This run uses the ASAP7 PDK with modified .lib files. The gates' delay, capacitance and power values were changed, so the results differ from those of the original ASAP7. The other PDK files (.lef, .gds, wire RC) are unchanged.

==> src/rtl/hazard_stall_ctrl.sv <==
// rtl/hazard_stall_ctrl.sv - DLX pipeline interlock: hazard detection, multi-cycle EX sequencing, stall counter
//
// Purpose:
//   Generates the freeze/bubble controls for the IF/ID, ID/EX and EX/MEM
//   stage registers. Detects load-use hazards and Decode-stage branch/jr
//   operand hazards that forwarding cannot cover, and holds a multi-cycle
//   EX operation (mult/div) in EX for MC_LATENCY cycles.
//
// Optional feature:
//   STALL_PERF_EN - when defined, stall_count is a saturating count of
//                   stall cycles; when undefined, stall_count is tied to 0.
//
// Ports:
//   clk, reset                    clock, synchronous active-high reset
//   dec_rs1/dec_rs2               Decode source registers
//   dec_uses_rs1/dec_uses_rs2     Decode instruction reads rs1/rs2
//   dec_is_branch                 Decode instruction resolves in Decode on rs1
//   exe_rd/exe_reg_we/exe_is_load EX destination, write enable, load flag
//   exe_mc_start                  EX holds a multi-cycle op (level)
//   mem_rd/mem_reg_we/mem_is_load MEM destination, write enable, load flag
//   stall                         freeze PC and IF/ID
//   exe_bubble                    EX latches a NOP
//   exe_hold                      EX register keeps its contents
//   mem_bubble                    MEM latches a NOP
//   busy                          multi-cycle sequencer active
//   stall_count                   saturating stall-cycle count

module hazard_stall_ctrl #(
    parameter int ADDR_W     = 6,
    parameter int MC_LATENCY = 4,
    parameter int CNT_W      = 16
) (
    input  logic              clk,
    input  logic              reset,
    input  logic [ADDR_W-1:0] dec_rs1,
    input  logic [ADDR_W-1:0] dec_rs2,
    input  logic              dec_uses_rs1,
    input  logic              dec_uses_rs2,
    input  logic              dec_is_branch,
    input  logic [ADDR_W-1:0] exe_rd,
    input  logic              exe_reg_we,
    input  logic              exe_is_load,
    input  logic              exe_mc_start,
    input  logic [ADDR_W-1:0] mem_rd,
    input  logic              mem_reg_we,
    input  logic              mem_is_load,
    output logic              stall,
    output logic              exe_bubble,
    output logic              exe_hold,
    output logic              mem_bubble,
    output logic              busy,
    output logic [CNT_W-1:0]  stall_count
);

    typedef enum logic {
        S_IDLE    = 1'b0,
        S_MC_BUSY = 1'b1
    } state_t;

    // The first EX cycle is spent in IDLE, the last one with cnt==0, so the
    // counter is loaded with the number of cycles in between.
    localparam logic [3:0] LP_CNT_INIT = 4'(MC_LATENCY - 2);

    state_t     r_state;
    logic [3:0] r_cnt;

    logic w_rs1_exe_match;
    logic w_rs2_exe_match;
    logic w_rs1_mem_match;
    logic w_load_use;
    logic w_branch_hz;
    logic w_hz;
    logic w_exe_hold;
    logic w_stall;

    // Register r0 is hard-wired to zero and never creates a dependency.
    assign w_rs1_exe_match = (dec_rs1 == exe_rd) && (dec_rs1 != '0);
    assign w_rs2_exe_match = (dec_rs2 == exe_rd) && (dec_rs2 != '0);
    assign w_rs1_mem_match = (dec_rs1 == mem_rd) && (dec_rs1 != '0);

    assign w_load_use = exe_is_load && exe_reg_we &&
                        ((dec_uses_rs1 && w_rs1_exe_match) ||
                         (dec_uses_rs2 && w_rs2_exe_match));

    // Branches compare in Decode, so any EX producer is too late, and a
    // load in MEM has no data yet either.
    assign w_branch_hz = dec_is_branch && dec_uses_rs1 &&
                         ((exe_reg_we && w_rs1_exe_match) ||
                          (mem_is_load && mem_reg_we && w_rs1_mem_match));

    assign w_hz = w_load_use || w_branch_hz;

    // In IDLE the hold follows exe_mc_start directly so the op is frozen in
    // its first EX cycle; in MC_BUSY the last cycle (cnt==0) releases it.
    assign w_exe_hold = (r_state == S_IDLE) ? exe_mc_start : (r_cnt != 4'd0);
    assign w_stall    = w_exe_hold || w_hz;

    assign stall      = w_stall;
    assign exe_hold   = w_exe_hold;
    // A held op must not be replaced by a NOP; Decode stays frozen instead.
    assign exe_bubble = w_hz && !w_exe_hold;
    assign mem_bubble = w_exe_hold;
    assign busy       = (r_state == S_MC_BUSY);

    always_ff @(posedge clk) begin
        if (reset) begin
            r_state <= S_IDLE;
            r_cnt   <= 4'd0;
        end else begin
            case (r_state)
                S_IDLE: begin
                    if (exe_mc_start) begin
                        r_state <= S_MC_BUSY;
                        r_cnt   <= LP_CNT_INIT;
                    end
                end
                S_MC_BUSY: begin
                    if (r_cnt == 4'd0) begin
                        r_state <= S_IDLE;
                    end else begin
                        r_cnt <= r_cnt - 4'd1;
                    end
                end
                default: begin
                    r_state <= S_IDLE;
                    r_cnt   <= 4'd0;
                end
            endcase
        end
    end

`ifdef STALL_PERF_EN
    logic [CNT_W-1:0] r_stall_count;

    always_ff @(posedge clk) begin
        if (reset) begin
            r_stall_count <= '0;
        end else if (w_stall && (r_stall_count != {CNT_W{1'b1}})) begin
            r_stall_count <= r_stall_count + 1'b1;
        end
    end

    assign stall_count = r_stall_count;
`else
    assign stall_count = '0;
`endif

endmodule

==> config.mk <==
export PLATFORM = asap7
export DESIGN_NAME = hazard_stall_ctrl
export DESIGN_NICKNAME = d
export VERILOG_FILES = /design/src/rtl/hazard_stall_ctrl.sv
export SDC_FILE = /design/constraint.sdc
export NUM_CORES = 1
export LEC_CHECK = 0
export BC_NLDM_LIB_FILES = /design/modified/asap7sc7p5t_AO_RVT_FF_nldm_211120.lib /design/modified/asap7sc7p5t_INVBUF_RVT_FF_nldm_220122.lib /design/modified/asap7sc7p5t_OA_RVT_FF_nldm_211120.lib /design/modified/asap7sc7p5t_SIMPLE_RVT_FF_nldm_211120.lib /design/modified/asap7sc7p5t_SEQ_RVT_FF_nldm_220123.lib
export BUFFER_PORTS_ARGS = -buffer_cell BUFx4_ASAP7_75t_R
export CAP_MARGIN = 20
export CORE_MARGIN = 1
export CORE_UTILIZATION = 35
export CORNER = BC
export DETAILED_ROUTE_END_ITERATION = 8
export GPL_TIMING_DRIVEN = 0
export PLACE_DENSITY = 0.7
export SYNTH_ARGS = -nofsm -noshare
export SYNTH_HDL_FRONTEND = slang
export SYNTH_SLANG_ARGS = --single-unit
==> constraint.sdc <==
# times in ps, capacitances in fF
create_clock -name clk -period 160 [get_ports clk]
set_input_delay 32 -clock clk [delete_from_list [all_inputs] [get_ports clk]]
set_output_delay 32 -clock clk [all_outputs]
set_load 5 [all_outputs]
==> asap7_excerpts/config.mk <==
# Excerpt of asap7/config.mk
# The design's config.mk overrides what is set with ?=.
export DONT_USE_CELLS          = *x1p*_ASAP7* *xp*_ASAP7*
export DONT_USE_CELLS          += SDF* ICG*
export MIN_ROUTING_LAYER       ?= M2
export MIN_CLK_ROUTING_LAYER   ?= M4
export MAX_ROUTING_LAYER       ?= M7
==> asap7_excerpts/tech.lef <==
# Excerpt of asap7/lef/asap7_tech_1x_201209.lef
LAYER M2
  TYPE ROUTING ;
  DIRECTION HORIZONTAL ;
  WIDTH 0.018 ;
  PITCH 0.045 0.036 ;
END M2
LAYER M3
  TYPE ROUTING ;
  DIRECTION VERTICAL ;
  PITCH 0.036 ;
  WIDTH 0.018 ;
END M3
LAYER M4
  TYPE ROUTING ;
  DIRECTION HORIZONTAL ;
  PITCH 0.048 ;
  WIDTH 0.024 ;
END M4
LAYER M5
  TYPE ROUTING ;
  DIRECTION VERTICAL ;
  PITCH 0.048 ;
  WIDTH 0.024 ;
END M5
LAYER M6
  TYPE ROUTING ;
  DIRECTION HORIZONTAL ;
  PITCH 0.064 ;
  WIDTH 0.032 ;
END M6
LAYER M7
  TYPE ROUTING ;
  DIRECTION VERTICAL ;
  PITCH 0.064 ;
  WIDTH 0.032 ;
  TYPE ROUTING ;
  DIRECTION VERTICAL ;
END M7
# Excerpt of asap7/lef/asap7sc7p5t_28_R_1x_220121a.lef
SITE asap7sc7p5t
  CLASS CORE ;
  SIZE 0.054 BY 0.270 ;
END asap7sc7p5t
==> asap7_excerpts/setRC.tcl <==
# Excerpt of asap7/setRC.tcl
# Resistance in kohm and capacitance in fF, per um of wire. Final timing uses extracted values instead.
set_layer_rc -layer M2 -resistance 4.62311E-02 -capacitance 1.84542E-01
set_layer_rc -layer M3 -resistance 3.63251E-02 -capacitance 1.53955E-01
set_layer_rc -layer M4 -resistance 2.03083E-02 -capacitance 1.89434E-01
set_layer_rc -layer M5 -resistance 1.93005E-02 -capacitance 1.71593E-01
set_layer_rc -layer M6 -resistance 1.18619E-02 -capacitance 1.76146E-01
set_layer_rc -layer M7 -resistance 1.25311E-02 -capacitance 1.47030E-01
set_wire_rc -signal -resistance 3.23151E-02 -capacitance 1.73323E-01
set_wire_rc -clock -resistance 5.13971E-02 -capacitance 1.44549E-01
==> asap7_excerpts/modified/cells.lib <==
/* Modified .lib (not the original ASAP7 values) */
/* Excerpt of the modified library that the flow read. Cells: for some kinds of gate, the type with
   the most total area after synthesis (run 1). It also covers part of the worst setup path after
   synthesis (run 1). Delay tables are given for some arcs of that path, cut to the rows and columns
   near its slews and loads. Further tables are examples, with their first few index points only.
   All files have the units and conditions of the first. Other cells, attributes and tables are
   omitted. */
/* /design/modified/asap7sc7p5t_AO_RVT_FF_nldm_211120.lib (modified) */
library (asap7sc7p5t_AO_RVT_FF_nldm_211120) {
  delay_model : table_lookup;
  capacitive_load_unit (1,ff);
  leakage_power_unit : "1pW";
  time_unit : "1ps";
  voltage_unit : "1V";
  nom_voltage : 0.77;
  lu_table_template (delay_template_7x7_x1) {
    variable_1 : input_net_transition;
    variable_2 : total_output_net_capacitance;
  }
  cell (AOI221x1_ASAP7_75t_R) {
    area : 0.20412;
    leakage_power () {
      value : 59.3658;
    }
    pin (Y) {
      direction : output;
      function : "(!A1 * !B1 * !C) + (!A1 * !B2 * !C) + (!A2 * !B1 * !C) + (!A2 * !B2 * !C)";
      max_capacitance : 46.08;
      timing () {
        related_pin : "A1";
        timing_sense : negative_unate;
        timing_type : combinational;
        cell_rise (delay_template_7x7_x1) {
          index_1 ("5, 10");
          index_2 ("0.72, 1.44, 2.88");
          values ( \
            "7.90343, 10.0553, 14.2875", \
            "8.69014, 10.8692, 15.1194" \
          );
        }
      }
    }
    pin (A1) {
      direction : input;
      capacitance : 1.26836;
      rise_capacitance : 1.24618;
      fall_capacitance : 1.26836;
    }
    pin (A2) {
      direction : input;
      capacitance : 1.20862;
      rise_capacitance : 1.19565;
      fall_capacitance : 1.20862;
    }
    pin (B1) {
      direction : input;
      capacitance : 1.27148;
      rise_capacitance : 1.25121;
      fall_capacitance : 1.27148;
    }
    pin (B2) {
      direction : input;
      capacitance : 1.21836;
      rise_capacitance : 1.20633;
      fall_capacitance : 1.21836;
    }
    pin (C) {
      direction : input;
      capacitance : 1.23934;
      rise_capacitance : 1.23934;
      fall_capacitance : 1.23782;
    }
  }
}
/* /design/modified/asap7sc7p5t_INVBUF_RVT_FF_nldm_220122.lib (modified) */
library (asap7sc7p5t_INVBUF_RVT_FF_nldm_211120) {
  lu_table_template (delay_template_7x7_x1) {
    variable_1 : input_net_transition;
    variable_2 : total_output_net_capacitance;
  }
  power_lut_template (power_template_7x7_x1) {
    variable_1 : input_transition_time;
    variable_2 : total_output_net_capacitance;
  }
  cell (BUFx2_ASAP7_75t_R) {
    area : 0.0729;
    leakage_power () {
      value : 104.374;
    }
    pin (Y) {
      direction : output;
      function : "A";
      max_capacitance : 92.16;
      timing () {
        related_pin : "A";
        timing_sense : positive_unate;
        timing_type : combinational;
        cell_rise (delay_template_7x7_x1) {
          index_1 ("5, 10, 20");
          index_2 ("1.44, 2.88, 5.76");
          values ( \
            "12.833, 15.1458, 19.2469", \
            "14.375, 16.6819, 20.7855", \
            "17.1077, 19.4002, 23.4934" \
          );
        }
      }
      internal_power () {
        related_pin : "A";
        rise_power (power_template_7x7_x1) {
          index_1 ("5, 10, 20");
          index_2 ("1.44, 2.88, 5.76");
          values ( \
            "0.25685, 0.268571, 0.281012", \
            "0.249162, 0.259368, 0.271212", \
            "0.242634, 0.249765, 0.256109" \
          );
        }
      }
    }
    pin (A) {
      direction : input;
      capacitance : 0.542419;
      rise_capacitance : 0.542419;
      fall_capacitance : 0.542104;
    }
  }
  cell (INVx1_ASAP7_75t_R) {
    area : 0.04374;
    leakage_power () {
      value : 29.0284;
    }
    pin (Y) {
      direction : output;
      function : "!A";
      max_capacitance : 46.08;
      timing () {
        related_pin : "A";
        timing_sense : negative_unate;
        timing_type : combinational;
        cell_fall (delay_template_7x7_x1) {
          index_1 ("5, 10");
          index_2 ("2.88, 5.76, 11.52");
          values ( \
            "6.90784, 11.6434, 21.0906", \
            "8.07249, 12.762, 22.1915" \
          );
        }
      }
    }
    pin (A) {
      direction : input;
      capacitance : 0.827296;
      rise_capacitance : 0.82725;
      fall_capacitance : 0.827296;
    }
  }
}
/* /design/modified/asap7sc7p5t_OA_RVT_FF_nldm_211120.lib (modified) */
library (asap7sc7p5t_OA_RVT_FF_nldm_211120) {
  lu_table_template (delay_template_7x7_x1) {
    variable_1 : input_net_transition;
    variable_2 : total_output_net_capacitance;
  }
  cell (OA211x2_ASAP7_75t_R) {
    area : 0.11664;
    leakage_power () {
      value : 91.1921;
    }
    pin (Y) {
      direction : output;
      function : "(A1 * B * C) + (A2 * B * C)";
      max_capacitance : 92.16;
    }
    pin (A1) {
      direction : input;
      capacitance : 0.579048;
      rise_capacitance : 0.574204;
      fall_capacitance : 0.579048;
    }
    pin (A2) {
      direction : input;
      capacitance : 0.610348;
      rise_capacitance : 0.609972;
      fall_capacitance : 0.610348;
    }
    pin (B) {
      direction : input;
      capacitance : 0.467608;
      rise_capacitance : 0.467608;
      fall_capacitance : 0.460411;
    }
    pin (C) {
      direction : input;
      capacitance : 0.478569;
      rise_capacitance : 0.478569;
      fall_capacitance : 0.469882;
    }
  }
  cell (OA21x2_ASAP7_75t_R) {
    area : 0.10206;
    pin (Y) {
      direction : output;
      function : "(A1 * B) + (A2 * B)";
      max_capacitance : 92.16;
      timing () {
        related_pin : "A2";
        timing_sense : positive_unate;
        timing_type : combinational;
        cell_rise (delay_template_7x7_x1) {
          index_1 ("5, 10, 20, 40");
          index_2 ("1.44, 2.88, 5.76");
          values ( \
            "10.9543, 12.7827, 15.9298", \
            "11.9467, 13.7748, 16.9183", \
            "13.9095, 15.7329, 18.8779", \
            "16.595, 18.4659, 21.6602" \
          );
        }
      }
    }
    pin (A1) {
      direction : input;
      capacitance : 0.661642;
      rise_capacitance : 0.652828;
      fall_capacitance : 0.661642;
    }
    pin (A2) {
      direction : input;
      capacitance : 0.693884;
      rise_capacitance : 0.693884;
      fall_capacitance : 0.69381;
    }
    pin (B) {
      direction : input;
      capacitance : 0.680863;
      rise_capacitance : 0.680863;
      fall_capacitance : 0.6733;
    }
  }
}
/* /design/modified/asap7sc7p5t_SIMPLE_RVT_FF_nldm_211120.lib (modified) */
library (asap7sc7p5t_SIMPLE_RVT_FF_nldm_250407) {
  lu_table_template (delay_template_7x7) {
    variable_1 : input_net_transition;
    variable_2 : total_output_net_capacitance;
  }
  power_lut_template (power_template_7x7) {
    variable_1 : input_transition_time;
    variable_2 : total_output_net_capacitance;
  }
  cell (AND4x1_ASAP7_75t_R) {
    area : 0.10206;
    cell_leakage_power : 69.3679;
    leakage_power () {
      value : 69.3679;
    }
    pin (Y) {
      direction : output;
      function : "(A * B * C * D)";
      max_capacitance : 46.08;
      timing () {
        related_pin : "A";
        timing_sense : positive_unate;
        timing_type : combinational;
        cell_rise (delay_template_7x7) {
          index_1 ("10, 20, 40");
          index_2 ("0.72, 1.44");
          values ( \
            "18.1727, 20.7683", \
            "20.5048, 23.0886", \
            "23.9105, 26.5431" \
          );
        }
      }
    }
    pin (A) {
      direction : input;
      capacitance : 0.710197;
      rise_capacitance : 0.708899;
      fall_capacitance : 0.710197;
    }
    pin (B) {
      direction : input;
      capacitance : 0.662968;
      rise_capacitance : 0.662968;
      fall_capacitance : 0.651581;
    }
    pin (C) {
      direction : input;
      capacitance : 0.66108;
      rise_capacitance : 0.66108;
      fall_capacitance : 0.648683;
    }
    pin (D) {
      direction : input;
      capacitance : 0.68046;
      rise_capacitance : 0.68046;
      fall_capacitance : 0.667276;
    }
  }
  cell (NAND3x1_ASAP7_75t_R) {
    area : 0.16038;
    cell_leakage_power : 141.912;
    leakage_power () {
      value : 141.912;
    }
    pin (Y) {
      direction : output;
      function : "(!A) + (!B) + (!C)";
      max_capacitance : 46.08;
      timing () {
        related_pin : "A";
        timing_sense : negative_unate;
        timing_type : combinational;
        cell_rise (delay_template_7x7) {
          index_1 ("5, 10, 20");
          index_2 ("0.72, 1.44");
          values ( \
            "4.42036, 5.75778", \
            "5.41197, 6.71727", \
            "6.93898, 8.59748" \
          );
        }
      }
    }
    pin (A) {
      direction : input;
      capacitance : 1.70482;
      rise_capacitance : 1.69952;
      fall_capacitance : 1.70482;
    }
    pin (B) {
      direction : input;
      capacitance : 1.65835;
      rise_capacitance : 1.65835;
      fall_capacitance : 1.6045;
    }
    pin (C) {
      direction : input;
      capacitance : 1.60009;
      rise_capacitance : 1.60009;
      fall_capacitance : 1.54045;
    }
  }
  cell (NOR2x1_ASAP7_75t_R) {
    area : 0.08748;
    cell_leakage_power : 46.7904;
    leakage_power () {
      value : 46.7904;
    }
    pin (Y) {
      direction : output;
      function : "(!A * !B)";
      max_capacitance : 46.08;
      timing () {
        related_pin : "A";
        timing_sense : negative_unate;
        timing_type : combinational;
        cell_rise (delay_template_7x7) {
          index_1 ("5, 10");
          index_2 ("0.72, 1.44, 2.88");
          values ( \
            "3.84408, 4.91434, 7.00762", \
            "4.53456, 5.63898, 7.74273" \
          );
        }
      }
    }
    pin (A) {
      direction : input;
      capacitance : 1.26375;
      rise_capacitance : 1.22119;
      fall_capacitance : 1.26375;
    }
    pin (B) {
      direction : input;
      capacitance : 1.28086;
      rise_capacitance : 1.28086;
      fall_capacitance : 1.27859;
    }
  }
  cell (OR3x1_ASAP7_75t_R) {
    area : 0.08748;
    cell_leakage_power : 74.2628;
    leakage_power () {
      value : 74.2628;
    }
    pin (Y) {
      direction : output;
      function : "(A) + (B) + (C)";
      max_capacitance : 46.08;
    }
    pin (A) {
      direction : input;
      capacitance : 0.692917;
      rise_capacitance : 0.692917;
      fall_capacitance : 0.691615;
    }
    pin (B) {
      direction : input;
      capacitance : 0.649978;
      rise_capacitance : 0.637548;
      fall_capacitance : 0.649978;
    }
    pin (C) {
      direction : input;
      capacitance : 0.685044;
      rise_capacitance : 0.671153;
      fall_capacitance : 0.685044;
    }
  }
  cell (OR4x2_ASAP7_75t_R) {
    area : 0.11664;
    pin (Y) {
      direction : output;
      function : "(A) + (B) + (C) + (D)";
      max_capacitance : 92.16;
      timing () {
        related_pin : "A";
        timing_sense : positive_unate;
        timing_type : combinational;
        cell_fall (delay_template_7x7) {
          index_1 ("20, 40, 80");
          index_2 ("1.44, 2.88, 5.76");
          values ( \
            "23.6659, 26.1168, 30.0527", \
            "27.8858, 30.3417, 34.2488", \
            "34.4984, 37.0051, 40.9764" \
          );
        }
      }
    }
    pin (A) {
      direction : input;
      capacitance : 0.69637;
      rise_capacitance : 0.69637;
      fall_capacitance : 0.695153;
    }
    pin (B) {
      direction : input;
      capacitance : 0.650808;
      rise_capacitance : 0.638409;
      fall_capacitance : 0.650808;
    }
    pin (C) {
      direction : input;
      capacitance : 0.648384;
      rise_capacitance : 0.635456;
      fall_capacitance : 0.648384;
    }
    pin (D) {
      direction : input;
      capacitance : 0.667498;
      rise_capacitance : 0.652974;
      fall_capacitance : 0.667498;
    }
  }
  cell (TIELOx1_ASAP7_75t_R) {
    area : 0.04374;
    cell_leakage_power : 1.09006;
    leakage_power () {
      value : 1.09006;
    }
    pin (L) {
      direction : output;
      function : "0";
    }
  }
  cell (XNOR2x2_ASAP7_75t_R) {
    area : 0.16038;
    cell_leakage_power : 152.821;
    leakage_power () {
      value : 152.821;
    }
    pin (Y) {
      direction : output;
      function : "(A * B) + (!A * !B)";
      max_capacitance : 92.16;
      timing () {
        related_pin : "A";
        timing_sense : non_unate;
        timing_type : combinational;
        cell_rise (delay_template_7x7) {
          index_1 ("5, 10, 20");
          index_2 ("1.44, 2.88, 5.76");
          values ( \
            "14.3074, 15.8719, 18.6807", \
            "15.1046, 16.6728, 19.4788", \
            "16.4999, 18.0661, 20.8794" \
          );
        }
      }
      internal_power () {
        related_pin : "B";
        rise_power (power_template_7x7) {
          index_1 ("5, 10");
          index_2 ("1.44, 2.88");
          values ( \
            "1.94752, 1.97825", \
            "1.92891, 1.95781" \
          );
        }
      }
    }
    pin (A) {
      direction : input;
      capacitance : 1.51514;
      rise_capacitance : 1.50616;
      fall_capacitance : 1.51514;
    }
    pin (B) {
      direction : input;
      capacitance : 1.42008;
      rise_capacitance : 1.42008;
      fall_capacitance : 1.2855;
    }
  }
}
/* /design/modified/asap7sc7p5t_SEQ_RVT_FF_nldm_220123.lib (modified) */
library (asap7sc7p5t_SEQ_RVT_FF_nldm_220123) {
  lu_table_template (delay_template_7x7) {
    variable_1 : input_net_transition;
    variable_2 : total_output_net_capacitance;
  }
  power_lut_template (passive_power_template_7x1) {
    variable_1 : input_transition_time;
  }
  cell (DFFHQNx1_ASAP7_75t_R) {
    area : 0.2916;
    leakage_power () {
      value : 140.149;
    }
    pin (QN) {
      direction : output;
      function : "IQN";
      max_capacitance : 46.08;
      timing () {
        related_pin : "CLK";
        timing_sense : non_unate;
        timing_type : rising_edge;
        cell_rise (delay_template_7x7) {
          index_1 ("5, 10");
          index_2 ("2.88, 5.76");
          values ( \
            "39.1303, 47.5175", \
            "40.5464, 48.9526" \
          );
        }
      }
    }
    pin (CLK) {
      direction : input;
      capacitance : 0.662953;
      rise_capacitance : 0.65716;
      fall_capacitance : 0.662953;
      internal_power () {
        when : "(!D * !QN)";
        fall_power (passive_power_template_7x1) {
          index_1 ("5, 10, 20");
          values ( \
            "1.04381, 1.03539, 1.02789" \
          );
        }
      }
    }
    pin (D) {
      direction : input;
      capacitance : 0.789114;
      rise_capacitance : 0.789114;
      fall_capacitance : 0.786455;
    }
    ff (IQN,IQNN) {
      clocked_on : "CLK";
      next_state : "!D";
    }
  }
}
(results with the modified .lib)
# The excerpt's cells in the synthesized netlist (run 1)
[synth_cell_usage]
columns = ["cell_type", "n", "total_area_um2"]
rows = [
  ["XNOR2x2", 14, 2.245],
  ["DFFHQNx1", 5, 1.458],
  ["BUFx2", 18, 1.312],
  ["AND4x1", 5, 0.510],
  ["NOR2x1", 4, 0.350],
  ["INVx1", 6, 0.262],
  ["OR3x1", 3, 0.262],
  ["OA211x2", 2, 0.233],
  ["AOI221x1", 1, 0.204],
  ["OA21x2", 2, 0.204],
  ["NAND3x1", 1, 0.160],
  ["OR4x2", 1, 0.117],
  ["TIELOx1", 1, 0.044],
  ["other types (10)", 15, 2.012],
  ["total", 78, 9.375],
]

# Worst setup path after synthesis (run 1), arc by arc
# No wires, ideal clock.
[synth_launch]
kind = "flip-flop to output port"
launch_clock_arrival_ps = 0.0
[synth_arcs]
columns = ["cell_type", "arc", "edge_in_out", "input_transition_ps", "fanout", "output_load_fF", "cell_delay_ps"]
rows = [
  ["DFFHQNx1", "CLK to QN", "rise to rise", 0.0, 4, 4.62, 42.8],
  ["AND4x1", "A to Y", "rise to rise", 32.8, 2, 1.37, 25.0],
  ["OA21x2", "A2 to Y", "rise to rise", 13.2, 3, 2.70, 14.2],
  ["INVx1", "A to Y", "rise to fall", 9.3, 4, 6.93, 14.5],
  ["OR4x2", "A to Y", "fall to fall", 25.0, 1, 5.00, 30.1],
]
[synth_path_end]
arrival_ps = 126.6
required_time_ps = 128.0
setup_slack_ps = 1.4

(results with the modified .lib)
==> results by group, run 1 <==
Place
  • Hpwl dp: 201 um
  • Placer Congestion: 0.487
  • Port Buf Inserts: 37
  • Inst Count DP: 166
  • Pre-CTS WS: -22.1 ps

Setup path
  • CP max stage cell: DFFHQNx2
  • Worst setup path startpoint: r_cnt[1]
  • Crit path max fanout: 4
  • Max stage delay on crit path: 39 ps
  • Critical path cell sequence: AND4x1 -> OA21x2 -> INVx2 -> OR4x2 -> BUFx6f
  • Setup crit end kind: output port
  • Crit Path Class: flop to output port
  • CP required: 128 ps
  • Critical path startpoint category: flop
  • Worst EP arrival: 146 ps
  • FF-to-FF Start: r_cnt[1]

Clock tree
  • Clock Tree Buf Depth: 2
  • CTS tree: done
  • Reg clk slew, reported paths: 11 ps
  • Root Driver: BUFx2
  • CTS sink count: 5
  • # H-tree levels: 1
  • Num CTS Buffers: 3
  • Worst skew pair latency: 27 ps
  • CTS Hold Bufs: 0

Routing
  • Pre-antenna DRT Iters: 2
  • Via density: 4.89
  • DR vias: 870
  • # DRC: 0
  • M3 wire len: 100 um
  • WL M2: 64 um
  • Wire length per cell after detailed routing: 1.28 um
  • DRT Wirelength: 227 um
  • Initial DRC Count: 1
  • Final ANT Viol Nets: 0
  • DR WL M4: 40 um

GRT
  • First-pass GRT wire length: 369 um
  • Largest net degree at the start of global routing: 6
  • GRT overflow: 0
  • Vias in the first global route: 947
  • All-Layer GR Usage: 0.0572

STA
  • Max Slew Vio Count: 0
  • Post-route worst setup slack: -18.0 ps
  • Setup violations, final: 4
  • Final min period: 178 ps
  • Relative slew margins: 0.921
  • RSZ-0062 raised after global routing: yes
  • Worst slew pin tran: 25.3 ps
  • Fin. Hold Viols: 0
  • Setup TNS Final: -38.8 ps
  • Clock Skew: 1.18 ps
  • WHS: 17.2 ps
  • Achievable Freq: 5.62 GHz
  • Final cycle utilization of the critical path: 1.11

Synthesis
  • Mapped Avg Cell Area: 0.120 sq um
  • Post-synth top flop: DFFHQNx1
  • Area leader, netlist: XNOR2x2
  • Count leader, synth: BUFx2
  • Seq cells post-synth: 5
  • Top cell type's share of synthesized area: 0.240
  • Sequential share of the synthesized area: 0.156
  • Unique masters post-synth: 23
  • Ys async rst share: 0
  • Cells after synthesis: 78
  • Post-Syn Area: 9.38 sq um
  • Commonest cells in the netlist: 18 x BUFx2, 14 x XNOR2x2, 6 x INVx1
  • Yosys warning count: 1
  • Synth area leaders: XNOR2x2 24%, DFFHQNx1 16%, BUFx2 14%

Cells and area
  • Non-Filler Instances: 178
  • Fill count: 137
  • Nets: 177
  • Synth-to-Final Area Change: 74.5%
  • Diodes inserted: 0
  • Layout cell share with drive strength beyond 1: 0.662
  • Multi-input gate area in the final layout: 6.30 sq um
  • FF/Latch Area: 1.50 sq um

Power and ir drop
  • Worst VDD drop: 8.17 mV
  • Cell leakage power: 12.6 nW
  • Pwr dens: 19200 mW/mm^2
  • Total Power: 0.000314 W

Floorplan
  • Horiz. Die Dim: 7.18 um
  • Ports: 55
  • Initial core utilization: 0.376
  • Die height: 7.18 um
  • Core area: 24.9 sq um
  • Die footprint: 51.5 sq um
  • Row Count: 18

Run
  • Max Cap Viol: 0

Status
  • Failing checks: setup timing
  • Status: finished, violations left

Hold path
  • Worst hold path type: primary input to flop
  • Hold path startpoint: reset
==> layout by cell type, fill, tap and decap left out, drive strengths merged, types with 2 or more instances in the layout <==
master | netlist | final
AND3 | 3 | 3
AND4 | 5 | 5
AND5 | 2 | 2
BUF | 18 | 67
DFFHQN | 5 | 5
INV | 6 | 6
NOR2 | 4 | 4
OA21 | 2 | 2
OA211 | 2 | 2
OR3 | 3 | 3
OR4 | 3 | 3
TIELO | 1 | 16
XNOR2 | 16 | 16
==> state kept, by name, indices dropped and copies added, names as in the netlist <==
| register | cells |
|---|---|
| busy | 1 |
| r_cnt | 4 |
==> metal layers <==
| layer | part of all wire | global-route usage | vias to the layer above |
|---|---|---|---|
| M1 | - | - | 365 |
| M2 | 0.28 | 0.0848 | 407 |
| M3 | 0.44 | 0.111 | 70 |
| M4 | 0.18 | 0.0521 | 28 |
| M5 | 0.097 | 0.0372 | 0 |
| M6 | 0 | 0 | 0 |
| M7 | 0 | 0 | - |
==> critical path, delay by kind of cell, from the launching register on <==
family / cells / cell delay, ps
AOI/OAI and AO/OA: 1 / 15
DFF: 1 / 39
and+or+nand+nor: 2 / 44
buffers and inverters: 2 / 20
==> area by class of cell <==
type / instances / share of cell area
tie: 16 / 0.0428
buffer: 18 / 0.0802
multi-input combinational: 48 / 0.385
clock buffer: 4 / 0.0205
tap: 36 / 0.0642
timing repair buffer: 45 / 0.299
sequential: 5 / 0.0918
inverter: 6 / 0.0169
==> path summary, 6_finish.rpt <==
path	endpoint	slack [ps]	cells past startpoint
worst max-delay path	stall	-18	5
worst min-delay path	r_cnt[2]	17	2
worst max register to register	r_cnt[2]	49	5
worst min register to register	r_cnt[1]	50	2
==> where the power goes <==
| part | leakage [nW] | switching [W] | internal (W) | total (W) |
|---|---|---|---|---|
| Sequential | 0.870 | 0.00000173 | 0.0000731 | 0.0000748 |
| Combinational | 11.4 | 0.0000615 | 0.000105 | 0.000166 |
| Clock | 0.274 | 0.0000236 | 0.0000492 | 0.0000728 |
==> metrics by stage <==
| step | utilization | cell area (sq um) |
|---|---|---|
| 5_1_grt | 0.656 | 16.4 |
| 6_report | 0.656 | 16.4 |
| 4_1_cts | 0.653 | 16.3 |
| 3_5_place_dp | 0.596 | 14.9 |
| 2_1_floorplan | - | 10.0 |
| 3_3_place_gp | 0.596 | 14.9 |
==> repair_timing <==
item,in CTS,in global routing
pin swaps,11,2
resized for setup,27,0
setup buffers,7,1
endpoints found under the setup margin,4,4
==> logic make-up after synthesis <==
logic type / share of synthesized area
compound gates: 0.145
xor+xnor: 0.294
buf+inv: 0.168
flops: 0.156
other cells: 0.00467
simple gates: 0.233
No activity file was read; power rests on OpenSTA's default activity.
==> run 2: changes to the inputs <==
RECOVER_POWER = 50   (was default)
(results with the modified .lib)
==> results by group, run 2 (synthesis gave the netlist of run 1 again) <==
Cells and area
  • Layout cell share with drive strength beyond 1: 0.662
  • Diodes inserted: 0
  • Synth-to-Final Area Change: 74.3%
  • Largest register FFs: 4
  • Design Area, Final: 16.3 sq um
  • Most flop-heavy register: r_cnt
  • Commonest non-fill, non-tap cell in the layout: BUFx2
  • Commonest cells after routing, fill and taps aside: 22 x BUFx2, 19 x BUFx4, 16 x TIELOx1
  • Nets: 177

Setup path
  • CP required: 128 ps
  • Crit Path Class: flop to output port
  • Setup crit end kind: output port
  • Critical path startpoint category: flop
  • Crit path max fanout: 4
  • Worst EP arrival: 146 ps

Power and ir drop
  • Internal power: 0.000227 W
  • Worst VDD drop: 8.12 mV
  • Sw Share: 0.277
  • Psw: 0.0000868 W
  • Logic pwr share: 0.529
  • Flop pwr share: 0.239
  • Cell leakage power: 12.5 nW
  • Pwr dens: 19200 mW/mm^2
  • Clk pwr share: 0.232

GRT
  • First-pass GRT wire length: 369 um
  • GRT overflow: 0
  • Vias in the first global route: 947
  • All-Layer GR Usage: 0.0572
  • Largest net degree at the start of global routing: 6

Floorplan
  • Initial core utilization: 0.376
  • Die footprint: 51.5 sq um
  • Core area: 24.9 sq um
  • Row Count: 18
  • Die height: 7.18 um
  • Horiz. Die Dim: 7.18 um
  • Ports: 55

Place
  • Pre-CTS WS: -22.1 ps
  • Port Buf Inserts: 37
  • Hpwl dp: 201 um
  • Placed cell area: 14.9 sq um
  • Placer Congestion: 0.487

STA
  • Fin. Hold Viols: 0
  • Max Slew Vio Count: 0
  • Final cycle utilization of the critical path: 1.11
  • Clock Skew: 1.18 ps
  • WHS: 17.2 ps
  • Worst slew pin tran: 25.3 ps
  • Setup TNS Final: -38.8 ps
  • Achievable Freq: 5.62 GHz
  • RSZ-0062 raised after global routing: yes
  • Post-route worst setup slack: -18.0 ps
  • Setup violations, final: 4
  • Final min period: 178 ps
  • Relative slew margins: 0.921

Routing
  • Pre-antenna DRT Iters: 2
  • Wire length per cell after detailed routing: 1.28 um
  • # DRC: 0
  • Initial DRC Count: 1
  • DR vias: 870
  • DRT Wirelength: 227 um
  • Final ANT Viol Nets: 0
  • Via density: 4.89

Status
  • Status: finished, violations left
  • Failing checks: setup timing

Hold path
  • Worst hold path type: primary input to flop

Clock tree
  • Reg clk slew, reported paths: 11 ps
  • Clock Tree Buf Depth: 2
  • CTS sink count: 5
  • Num CTS Buffers: 3
  • Root Driver: BUFx2
  • CTS tree: done
  • # H-tree levels: 1
  • Worst skew pair latency: 27 ps

Run
  • Max Cap Viol: 0
run 2: metal layers:
layer,global-route usage,routed length [um],share of wire,vias to the layer above
M2,0.0848,64,0.28,407
M3,0.111,100,0.44,70
M5,0.0372,22,0.097,0
M6,0,0,0,0
M7,0,0,0,-
M1,-,-,-,365
M4,0.0521,40,0.18,28
run 2: repair_timing:
action,CTS,global route
setup buffers,7,1
hold endpoints to repair,0,0
resized for setup,27,0
cloned,0,0
pin swaps,11,2
hold buffers,0,0
endpoints found under the setup margin,4,4
run 2: metrics by stage:
step | power, W | utilization | cells
floorplan | 0.000176 | - | 93
global placement | 0.000228 | 0.596 | 166
detailed placement | 0.000228 | 0.596 | 166
CTS | 0.000312 | 0.653 | 177
global route | 0.000322 | 0.656 | 178
finish | 0.000313 | 0.656 | 178
run 2: worst paths after layout:
check | slack (ps) | depth (start not counted) | start | endpoint
max | -18 | 5 | r_cnt[1] | stall
min | 17 | 2 | reset | r_cnt[2]
max reg2reg | 46 | 5 | r_cnt[1] | r_cnt[2]
min reg2reg | 50 | 2 | busy | r_cnt[1]
run 2: area by class of cell:
class | instances | area (sq um)
multi-input combinational | 48 | 6.30
fill | 135 | 8.59
timing repair buffer | 45 | 4.87
tie | 16 | 0.700
sequential | 5 | 1.50
clock buffer | 4 | 0.335
buffer | 18 | 1.31
tap | 36 | 1.05
inverter | 6 | 0.277
run 2: critical path: stages, from the launching register on:
cell and delay, ps:
DFFHQNx2 39, AND4x1 23, OA21x2 15, INVx2 6, OR4x2 21, BUFx6f 14
run 2: power by group through the flow:
stage	Combinational [W]	Clock [W]	Sequential, W
after global placement	0.000150	0	0.0000780
final	0.000166	0.0000728	0.0000748
after global routing	0.000171	0.0000762	0.0000749
after floorplan	0.0000987	0	0.0000776
after detailed placement	0.000151	0	0.0000780
after CTS	0.000164	0.0000733	0.0000747
==> run 3: changes to the inputs <==
SETUP_SLACK_MARGIN = 50.0   (was default)
(results with the modified .lib)
==> results by group, run 3 (synthesis gave the netlist of run 1 again) <==
Clock tree
  • CTS sink count: 5
  • # H-tree levels: 1
  • Clock Tree Buf Depth: 2
  • CTS tree: done
  • Reg clk slew, reported paths: 11 ps
  • Worst skew pair latency: 27 ps
  • Num CTS Buffers: 3
  • Root Driver: BUFx2

Floorplan
  • Initial core utilization: 0.376
  • Horiz. Die Dim: 7.18 um
  • Die footprint: 51.5 sq um
  • Ports: 55
  • Row Count: 18
  • Die height: 7.18 um
  • Core area: 24.9 sq um

GRT
  • Largest net degree at the start of global routing: 6
  • GRT overflow: 0
  • First-pass GRT wire length: 399 um
  • Vias in the first global route: 940
  • All-Layer GR Usage: 0.0608

Setup path
  • CP required: 128 ps
  • Critical path startpoint category: flop
  • Crit path max fanout: 3
  • Worst EP arrival: 145 ps
  • Setup crit end kind: output port
  • Crit Path Class: flop to output port

Cells and area
  • Nets: 179
  • Synth-to-Final Area Change: 77.8%
  • Largest register FFs: 4
  • Non-Filler Instances: 180
  • Commonest cells after routing, fill and taps aside: 21 x BUFx2, 19 x BUFx4, 16 x TIELOx1
  • Design Area, Final: 16.7 sq um
  • Commonest non-fill, non-tap cell in the layout: BUFx2
  • Diodes inserted: 0
  • Most flop-heavy register: r_cnt
  • Layout cell share with drive strength beyond 1: 0.667

Power and ir drop
  • Cell leakage power: 12.9 nW
  • Logic pwr share: 0.542
  • Sw Share: 0.274
  • Clk pwr share: 0.224
  • Worst VDD drop: 11.4 mV
  • Psw: 0.0000881 W
  • Flop pwr share: 0.234
  • Pwr dens: 19300 mW/mm^2
  • Internal power: 0.000233 W

Place
  • Placer Congestion: 0.515
  • Pre-CTS WS: -22.9 ps
  • Inst Count DP: 166
  • Placed cell area: 15.0 sq um
  • Port Buf Inserts: 37
  • Hpwl dp: 205 um

Routing
  • Wire length per cell after detailed routing: 1.32 um
  • Via density: 4.73
  • Initial DRC Count: 6
  • DRT Wirelength: 237 um
  • Final ANT Viol Nets: 0
  • Pre-antenna DRT Iters: 2
  • DR vias: 852
  • # DRC: 0

STA
  • Clock Skew: 1.74 ps
  • WHS: 18.9 ps
  • Final cycle utilization of the critical path: 1.11
  • Fin. Hold Viols: 0
  • RSZ-0062 raised after global routing: yes
  • Setup TNS Final: -40.2 ps
  • Relative slew margins: 0.918
  • Post-route worst setup slack: -17.3 ps
  • Worst slew pin tran: 26.4 ps
  • Achievable Freq: 5.64 GHz
  • Final min period: 177 ps
  • Setup violations, final: 4
  • Max Slew Vio Count: 0

Status
  • Status: finished, violations left
  • Failing checks: setup timing

Run
  • Max Cap Viol: 0

Hold path
  • Worst hold path type: primary input to flop
run 3: cell types whose count changed in the layout (fill, tap and decap cells not counted):
cell,before,now
INVx3,0,1
INVx2,1,0
BUFx3,7,8
BUFx2,22,21
BUFx6f,5,7
run 3: layer usage:
metal | vias up | wire [um] | GRT usage
M2 | 383 | 69 | 0.0975
M3 | 75 | 110 | 0.121
M6 | 0 | 0 | 0
M7 | - | 0 | 0
M1 | 368 | - | -
M4 | 26 | 44 | 0.0645
M5 | 0 | 13 | 0.0178
run 3: worst max-delay path, stage by stage (launching register included):
cell and delay, ps:
DFFHQNx2 39, AND4x1 23, OA21x2 16, INVx3 5, OR4x2 21, BUFx6f 14
run 3: repair_timing:
action	in CTS	in global routing
gates resized for setup	24	0
hold buffers	0	0
setup endpoints to repair	7	7
setup buffers	8	2
pin swaps	10	1
run 3: metrics by stage:
| step | power [W] | util |
|---|---|---|
| after floorplan | 0.000180 | - |
| after global placement | 0.000232 | 0.601 |
| after detailed placement | 0.000232 | 0.601 |
| after CTS | 0.000318 | 0.662 |
| after global routing | 0.000329 | 0.668 |
| final | 0.000321 | 0.668 |
run 3: power by group through the flow:
stage	registers (W)	logic, W	clock network, W
finish	0.0000750	0.000174	0.0000719
global route	0.0000751	0.000179	0.0000752
CTS	0.0000749	0.000171	0.0000724
detailed placement	0.0000789	0.000154	0
global placement	0.0000788	0.000153	0
floorplan	0.0000785	0.000102	0
run 3: path summary, 6_finish.rpt:
path            start        to  slack [ps]  cells after the start
max          r_cnt[0]     stall         -17                      5
min reg2reg      busy  r_cnt[1]          51                      2
min             reset  r_cnt[2]          19                      2
max reg2reg  r_cnt[0]  r_cnt[1]          39                      5
run 3: layout make-up:
type / instances / area, sq um
buffer: 18 / 1.39
multi-input combinational: 48 / 6.30
sequential: 5 / 1.50
inverter: 6 / 0.292
clock buffer: 4 / 0.335
tie: 16 / 0.700
timing repair buffer: 47 / 5.10
tap: 36 / 1.05
fill: 136 / 8.27
